$ cat src/rtl/batch_job_sequencer.sv
// batch_job_sequencer: runs a batch of start/finish jobs on a core with watchdog, abort and reporting
module batch_job_sequencer #(
  parameter int IDX_W = 10,
  parameter int START_CYCLES = 2,
  parameter int TIMEOUT_W = 20,
  parameter int TIMEOUT_CYCLES = 1000000,
  parameter int SKIP_ON_TIMEOUT = 1
) (
  input  logic             clk,
  input  logic             rst,
  input  logic             go,
  input  logic [IDX_W-1:0] first_index,
  input  logic [IDX_W-1:0] job_count,
  input  logic             abort,
  input  logic             finish,
  output logic             start,
  output logic [IDX_W-1:0] file_index,
  output logic             busy,
  output logic             batch_done,
  output logic [IDX_W-1:0] jobs_done,
  output logic             timeout_err,
  output logic [IDX_W-1:0] err_index
);
  localparam int SC_W = $clog2(START_CYCLES + 1);
  localparam logic [SC_W-1:0] SC_END = SC_W'(START_CYCLES);
  localparam logic [TIMEOUT_W-1:0] WD_END = TIMEOUT_W'(TIMEOUT_CYCLES == 0 ? 0 : TIMEOUT_CYCLES - 1);
  typedef enum logic [2:0] {IDLE, START, WAIT_FIN, GAP, DONE} state_t;
  state_t state, state_n;
  logic [SC_W-1:0] sc, sc_n;
  logic [TIMEOUT_W-1:0] wd, wd_n;
  logic armed, armed_n, terr_n, zero_n, accept, tmo, adv;
  logic [IDX_W-1:0] count, count_n, idx_n, done_n, eidx_n;
  // next-state and datapath; START spends one quiet cycle before raising start, so finish gets a chance to drop
  always_comb begin
    accept = state == WAIT_FIN && armed && finish;
    tmo = state == WAIT_FIN && !accept && TIMEOUT_CYCLES != 0 && wd == WD_END;
    adv = accept || (tmo && SKIP_ON_TIMEOUT != 0);
    state_n = state;
    sc_n = sc;
    wd_n = wd;
    count_n = count;
    idx_n = file_index;
    done_n = jobs_done;
    terr_n = timeout_err;
    eidx_n = err_index;
    zero_n = 1'b0;
    if (abort && state != IDLE) state_n = IDLE;
    else case (state)
      IDLE: if (go) begin
        if (job_count != '0) begin
          state_n = START;
          sc_n = '0;
          count_n = job_count;
          idx_n = first_index;
          done_n = '0;
          terr_n = 1'b0;
        end else zero_n = 1'b1;
      end
      START: if (sc == SC_END) begin
        state_n = WAIT_FIN;
        wd_n = '0;
      end else sc_n = sc + 1'b1;
      WAIT_FIN: begin
        wd_n = wd + 1'b1;
        if (tmo) begin
          terr_n = 1'b1;
          eidx_n = file_index;
        end
        if (adv) begin
          done_n = jobs_done + 1'b1;
          if (done_n == count) state_n = DONE;
          else begin
            idx_n = file_index + 1'b1;
            state_n = GAP;
          end
        end else if (tmo) state_n = DONE;
      end
      GAP: begin
        state_n = START;
        sc_n = '0;
      end
      default: state_n = IDLE;
    endcase
    armed_n = (state_n == START && state != START) ? 1'b0 :
              ((state == START || state == WAIT_FIN) && !finish) ? 1'b1 : armed;
  end
  // state and registered outputs
  always_ff @(posedge clk) begin
    if (rst) begin
      state <= IDLE;
      sc <= '0;
      wd <= '0;
      armed <= 1'b0;
      count <= '0;
      file_index <= '0;
      jobs_done <= '0;
      timeout_err <= 1'b0;
      err_index <= '0;
      start <= 1'b0;
      busy <= 1'b0;
      batch_done <= 1'b0;
    end else begin
      state <= state_n;
      sc <= sc_n;
      wd <= wd_n;
      armed <= armed_n;
      count <= count_n;
      file_index <= idx_n;
      jobs_done <= done_n;
      timeout_err <= terr_n;
      err_index <= eidx_n;
      start <= state_n == START && sc_n != '0;
      busy <= state_n != IDLE;
      batch_done <= state_n == DONE || zero_n;
    end
  end
endmodule

$ cat config.mk
export PLATFORM = asap7
export DESIGN_NAME = batch_job_sequencer
export DESIGN_NICKNAME = d
export VERILOG_FILES = /design/src/rtl/batch_job_sequencer.sv
export SDC_FILE = /design/constraint.sdc
export NUM_CORES = 1
export LEC_CHECK = 0
export BUFFER_PORTS_ARGS = -buffer_cell BUFx2_ASAP7_75t_R
export CELL_PAD_IN_SITES_DETAIL_PLACEMENT = 1
export CELL_PAD_IN_SITES_GLOBAL_PLACEMENT = 2
export CORE_MARGIN = 3
export CORE_UTILIZATION = 39
export CORNER = TC
export CTS_BUF_LIST = BUFx8_ASAP7_75t_R
export DETAILED_ROUTE_END_ITERATION = 16
export HOLD_SLACK_MARGIN = 2.0
export PLACE_DENSITY = 0.88
export SLEW_MARGIN = 20
export SYNTH_ARGS = -nofsm -noshare
export SYNTH_HDL_FRONTEND = slang
export SYNTH_SLANG_ARGS = --single-unit
$ cat constraint.sdc
# times in ps, capacitances in fF
create_clock -name clk -period 540 [get_ports clk]
set_input_delay 54 -clock clk [delete_from_list [all_inputs] [get_ports clk]]
set_output_delay 54 -clock clk [all_outputs]
set_load 2 [all_outputs]
==> results of run 1 <==
## cells in the mapped netlist
cell type	n
INVx1_ASAP7_75t_R	57
XNOR2x2_ASAP7_75t_R	14
OA21x2_ASAP7_75t_R	15
OAI21x1_ASAP7_75t_R	11
OA31x2_ASAP7_75t_R	2
BUFx6f_ASAP7_75t_R	3
AOI221x1_ASAP7_75t_R	1
NAND2x1_ASAP7_75t_R	44
XNOR2x1_ASAP7_75t_R	1
NOR2x1_ASAP7_75t_R	17
AND4x1_ASAP7_75t_R	7
OR2x2_ASAP7_75t_R	14
OAI22x1_ASAP7_75t_R	1
OR5x1_ASAP7_75t_R	7
AO21x1_ASAP7_75t_R	29
NAND3x1_ASAP7_75t_R	4
AOI21x1_ASAP7_75t_R	13
OR4x1_ASAP7_75t_R	19
DFFHQNx1_ASAP7_75t_R	70
OA211x2_ASAP7_75t_R	26
AO22x1_ASAP7_75t_R	2
OR3x1_ASAP7_75t_R	32
AND5x1_ASAP7_75t_R	3
BUFx2_ASAP7_75t_R	28
XOR2x2_ASAP7_75t_R	7
NOR2x2_ASAP7_75t_R	1
MAJx2_ASAP7_75t_R	1
AND3x1_ASAP7_75t_R	16
AOI211x1_ASAP7_75t_R	4
OR3x2_ASAP7_75t_R	1
BUFx3_ASAP7_75t_R	2
AO32x2_ASAP7_75t_R	1
AO32x1_ASAP7_75t_R	9
AND2x2_ASAP7_75t_R	26
## where the power goes
group / total, mW / internal (mW) / switching [mW]
clock: 0.126 / 0.0626 / 0.0635
sequential: 0.165 / 0.160 / 0.00504
combinational: 0.0447 / 0.0211 / 0.0236
total: 0.336 / 0.243 / 0.0921
## metrics by stage
step | cells | hold slack [ps] | utilization (%) | cell area (um2) | power (mW)
final | 622 | 29.7 | 45.6 | 66.7 | 0.336
after detailed placement | 606 | 58.6 | 44.0 | 64.4 | 0.215
after global routing | 622 | 27.7 | 45.6 | 66.7 | 0.346
after CTS | 622 | 28.6 | 45.6 | 66.7 | 0.338
after floorplan | 488 | 56.5 | - | 59.8 | 0.204
after global placement | 606 | 58.5 | 44.0 | 64.4 | 0.214
## cell families after synthesis
logic type | Yosys count | share of synthesized area, %
DFF | 70 | 34.1
adders and majority gates | 1 | 0.219
buffers and inverters | 90 | 8.61
xor gates and xnor gates | 22 | 5.92
AOI/OAI and AO/OA | 114 | 21.5
and+or+nand+nor | 191 | 29.7
## flip-flops by register name (all words and copies together) (netlist names)
register     flops
file_index      10
timeout_err      1
armed            1
err_index       10
batch_done       1
wd              20
count           10
state            3
start            1
sc               2
jobs_done       10
busy             1
## worst max-delay path, cell delays in order (launching register included)
cell and delay, ps:
DFFHQNx1_ASAP7_75t_R 75, OR5x1_ASAP7_75t_R 83, OR5x1_ASAP7_75t_R 78, XNOR2x1_ASAP7_75t_R 21, AND4x1_ASAP7_75t_R 42, AND3x1_ASAP7_75t_R 61
NOR2x2_ASAP7_75t_R 37, AO32x2_ASAP7_75t_R 43
## per-layer routing
layer,vias up,GRT usage [%]
M1,1764,-
M5,0,1.57
M7,-,0
M4,57,1.85
M2,2490,11.3
M3,185,10.7
M6,0,0
## worst paths after layout
| path | to | slack, ps | depth (start not counted) | from |
|---|---|---|---|---|
| worst min register to register | armed | 58 | 1 | armed |
| worst max register to register | file_index[1] | 91 | 7 | jobs_done[2] |
| worst min-delay path | file_index[9] | 30 | 3 | first_index[9] |
| worst max-delay path | file_index[1] | 91 | 7 | jobs_done[2] |
## final cells by class
cell class                      instances  area, um2
Inverter                               57       2.49
Timing Repair Buffer                   63       4.67
Multi-Input combinational cell        328       34.2
Fill cell                             965       79.5
Clock buffer                            9       1.57
Sequential cell                        70       20.4
Clock inverter                          7      0.787
Tap cell                               88       2.57
==> results.yml, run 1 <==
die:
  die_width_um: 18.4
  num_io_pins: 59
  cell_row_count: 44
  die_area_um2: 338
  die_y_um: 18.4
  floorplan.core_area_um2: 146
  initial_core_util_pct: 40.9
clock_network:
  hold_bufs_inserted_after_cts: 0
  tritoncts.num_buffers: 9
  clkSlewWorstSetupHoldPaths_ps: 17
  number_of_post_cts_setup_repair_buffers: 0
  tritoncts_num_sinks: 70
  h-tree-depth: 3
  cts_repair_resized_insts: 0
  buffer_levels_on_the_longest_clock_path: 2
  clk_latency_ps: 54
  tritoncts: "done"
  ctsRootBufferMaster: "BUFx8_ASAP7_75t_R"
drt:
  highest-signal-layer: "M5"
  via_per_inst: 7.23
  drt-wirelength-per-cell_um: 2.38
  dr_total_vias: 4496
  drtPass1Iterations: 3
  m3RoutedLength_um: 729
  routed_wl_um: 1480
  wl_m2_um: 593
  detail_route.drc_violations: 0
  detail-route-antenna-nets: 0
  m4RoutedLength_um: 104
  initialDrtViolationCount: 115
cells_and_area:
  area_delta_synth_final_pct: 11.6
  diodes: 0
  most_common_library_cell_in_the_layout_ignoring_fill_and_taps: "DFFHQNx1_ASAP7_75t_R"
  layout-drive-gt1-share_pct: 35.0
  design.final.nets: 554
  layout_common_cells: "DFFHQNx1_ASAP7_75t_R, BUFx2_ASAP7_75t_R, INVx1_ASAP7_75t_R"
synth:
  ys_seq_elements: 70
  netlist-cell-type-count: 34
  seq_area_frac_synth_pct: 34.1
  synth_nets: 513
  postSynthCellCount: 488
  post_synth_main_area_contributors: "DFFHQNx1_ASAP7_75t_R, NAND2x1_ASAP7_75t_R, OA211x2_ASAP7_75t_R"
  synth_area_um2: 59.8
  synth_top_cell_by_area: "DFFHQNx1_ASAP7_75t_R"
  netlist.area_leader.share_pct: 34.1
  synth_area_per_cell_um2: 0.123
  ys.warnings.count: 1
timing:
  number_of_hold_violations_in_the_final_report: 0
  maxSlewHeadroom_pct: 54.9
  max_clock_freq_ghz: 2.23
  skew_ps: 3.39
  worst_slew_pin_slew_ps: 144
  layout_setup_ws_ps: 90.9
  final.period_utilization_pct: 83.2
  drv_slew: 0
  setup_tns_ps: 0
  finalCriticalPeriod_ps: 449
  final-setup-viol-count: 0
  rsz0062_at_grt: "false"
worst_setup_path:
  crit_fanout: 9
  crit_path_end_kind: "register"
  crit_arrival_ps: 499
  critical_path_required_ps: 590
  startpoint_type: "register"
  timing_worst_setup_path_type: "register to register"
power_and_ir_drop:
  cellPowerDensity_nw_per_um2: 5030
  power_leakage_nw: 60.4
  max-vdd-ir-drop_mv: 1.46
global_route:
  grt_max_degree: 35
  global_route.overflow_total: 0
  via_count_of_the_first_global_routing_pass: 4382
  globalRouteTotalUtil_pct: 5.28
  grt_pass1_wl_um: 2310
placed_design:
  preCtsSetupSlack_ps: 97.8
  port_buffers: 58
  routability_driven_placement_congestion_ratio: 0.530
  place_hpwl_um: 1140
outcome:
  run_status: "finished clean"
min_path:
  holdCritPathClass: "input pin to register"
flow_run:
  max_cap_viol_count: 0
Power figures use the tool's default switching activity.
==> inputs of run 2 (changes only) <==
CORE_UTILIZATION = 35   (was 39)
PLACE_DENSITY = 0.84   (was 0.88)
clock period = 360 ps   (was 540 ps; I/O delays follow)
==> run 2 against run 1 <==
  * Sequential share of layout area shrank 1.3 points
  * Final area rose by 4.6%
  * Final cell count grew 5.9%
  * Critical path depth is the same
  * Combinational power rose by 59%
  * Clock power is 60% higher
==> results.yml, run 2 (synthesized netlist as in run 1, its figures left out) <==
outcome:
  run_status: "finished clean"
placed_design:
  place_hpwl_um: 1190
  port_buffers: 58
  placed_cell_area_um2: 67.4
  routability_driven_placement_congestion_ratio: 0.567
drt:
  routed_wl_um: 1530
  m3RoutedLength_um: 743
  detail_route.drc_violations: 0
  drtPass1Iterations: 4
  via_per_inst: 6.95
  detail-route-antenna-nets: 0
  m4RoutedLength_um: 110
  initialDrtViolationCount: 101
  dr_total_vias: 4580
  wl_m2_um: 594
  drt-wirelength-per-cell_um: 2.32
die:
  die_width_um: 19.1
  die_area_um2: 364
  initial_core_util_pct: 36.2
  floorplan.core_area_um2: 165
  num_io_pins: 59
  die_y_um: 19.1
  cell_row_count: 47
timing:
  worst_slew_pin_slew_ps: 113
  drv_slew: 0
  finalCriticalPeriod_ps: 352
  final-setup-viol-count: 0
  skew_ps: 3.07
  max_clock_freq_ghz: 2.84
  rsz0062_at_grt: "true"
  final.period_utilization_pct: 97.9
  maxSlewHeadroom_pct: 64.6
  number_of_hold_violations_in_the_final_report: 0
power_and_ir_drop:
  cellPowerDensity_nw_per_um2: 7440
  totalPowerFinal_mw: 0.519
  internal_pwr_total_mw: 0.390
  power_switching_share_pct: 24.9
  p_sw_mw: 0.129
  power_leakage_nw: 67.2
  max-vdd-ir-drop_mv: 2.01
  sequentialPowerShare_pct: 47.5
  power.share.clock_pct: 38.9
  power_frac_comb_pct: 13.7
cells_and_area:
  finish.instance_area_um2: 69.8
  most_common_library_cell_in_the_layout_ignoring_fill_and_taps: "DFFHQNx1_ASAP7_75t_R"
  layout_common_cells: "DFFHQNx1_ASAP7_75t_R, INVx1_ASAP7_75t_R, BUFx2_ASAP7_75t_R"
  registers.top_by_ff_count: "wd"
  largest_register_ff_count: 20
  design.final.nets: 585
  area_delta_synth_final_pct: 16.7
  layout-drive-gt1-share_pct: 38.6
  diodes: 0
  final_core_util_pct: 42.3
global_route:
  via_count_of_the_first_global_routing_pass: 4495
  grtUsagem4_pct: 1.75
  globalRouteTotalUtil_pct: 5.10
  grt_pass1_wl_um: 2360
  global_route.overflow_total: 0
  grtUsagem3_pct: 10.4
  busiest_layer: "M2"
  grt.m2_usage_pct: 10.6
  grt_max_degree: 29
worst_setup_path:
  reg2reg_slack_ps: 8
  crit_arrival_ps: 394
  timing_worst_setup_path_type: "register to register"
  critical-path-top-cell-by-count: "OR5x1_ASAP7_75t_R"
  r2r_start: "jobs_done[4]"
  crit_chain: "OR5x1 -> OR5x1 -> AND3x1 -> OR5x1 -> OR5x1 -> NAND3x1 -> AO32x2"
  crit_fanout: 4
  startpoint_type: "register"
  rr_worst_depth: 7
  cpMaxStageDelayCell: "OR5x1_ASAP7_75t_R"
  crit_path_end_kind: "register"
  critical-path-max-stage-delay_ps: 61
  critical_path_required_ps: 402
  rr_endpoint: "file_index[1]"
clock_network:
  tritoncts.num_buffers: 9
  tritoncts: "done"
  ctsRootBufferMaster: "BUFx8_ASAP7_75t_R"
  h-tree-depth: 3
  clkSlewWorstSetupHoldPaths_ps: 15
  clk_latency_ps: 54
  number_of_post_cts_setup_repair_buffers: 0
  buffer_levels_on_the_longest_clock_path: 2
  tritoncts_num_sinks: 70
min_path:
  hold_path_depth: 3
  holdCritPathClass: "input pin to register"
  hold_end: "file_index[9]"
  timing.hold.worst.start: "first_index[9]"
flow_run:
  max_cap_viol_count: 0
[run 2: changes by cell type in the layout (fill, tap and decap cells not counted), sizes merged]
cell and delta:
CKINVDC -1, BUF +34, INV -2
[run 2: how the worst max path moves through the flow]
| stage | start | endpoint | slack (ps) | depth (start not counted) |
|---|---|---|---|---|
| finish | jobs_done[4] | file_index[1] | 8 | 7 |
| global route | jobs_done[0] | file_index[1] | -0.8 | 8 |
| floorplan | jobs_done[1] | file_index[1] | -25 | 10 |
| detailed placement | jobs_done[4] | file_index[1] | 4 | 7 |
| global placement | jobs_done[4] | file_index[1] | 8 | 7 |
| CTS | jobs_done[4] | file_index[1] | 7 | 7 |
[run 2: what timing repair did]
action | in CTS | in global routing
resized for setup | 0 | 1
endpoints found under the setup margin | 0 | 6
hold buffers | 0 | 0
[run 2: metrics by stage]
step	setup TNS (ps)	cells	setup slack (ps)	hold slack (ps)
floorplan	-129	488	-25.3	49.7
finish	0	659	7.64	11.8
global route	-0.780	659	-0.780	10.0
CTS	0	659	7.26	10.0
detailed placement	0	643	3.81	60.5
global placement	0	643	8.41	58.4
[run 2: area by class of cell]
class	instances	area, um2
Clock inverter	4	0.248
Fill cell	1086	95.3
Inverter	57	2.49
Tap cell	94	2.74
Sequential cell	70	20.4
Clock buffer	12	2.10
Multi-Input combinational cell	328	34.3
Timing Repair Buffer	94	7.55
[run 2: power groups by stage]
stage	registers [mW]	clock network [mW]	logic, mW
6_report	0.247	0.202	0.0709
5_1_grt	0.247	0.214	0.0747
4_1_cts	0.247	0.206	0.0715
3_5_place_dp	0.254	0	0.0713
3_3_place_gp	0.254	0	0.0704
2_1_floorplan	0.253	0	0.0530
[run 2: layer usage]
layer  share of wire, %  vias up
M7                    0        -
M6                    0        0
M5                  5.2        2
M4                  7.2       60
M3                   49      207
M2                   39     2484
M1                    -     1827
[run 2: worst max-delay path: cells and delay by family, from the launching register on]
family          cells  cell delay, ps
compound gates      1              29
simple gates        6             257
flops               1              53
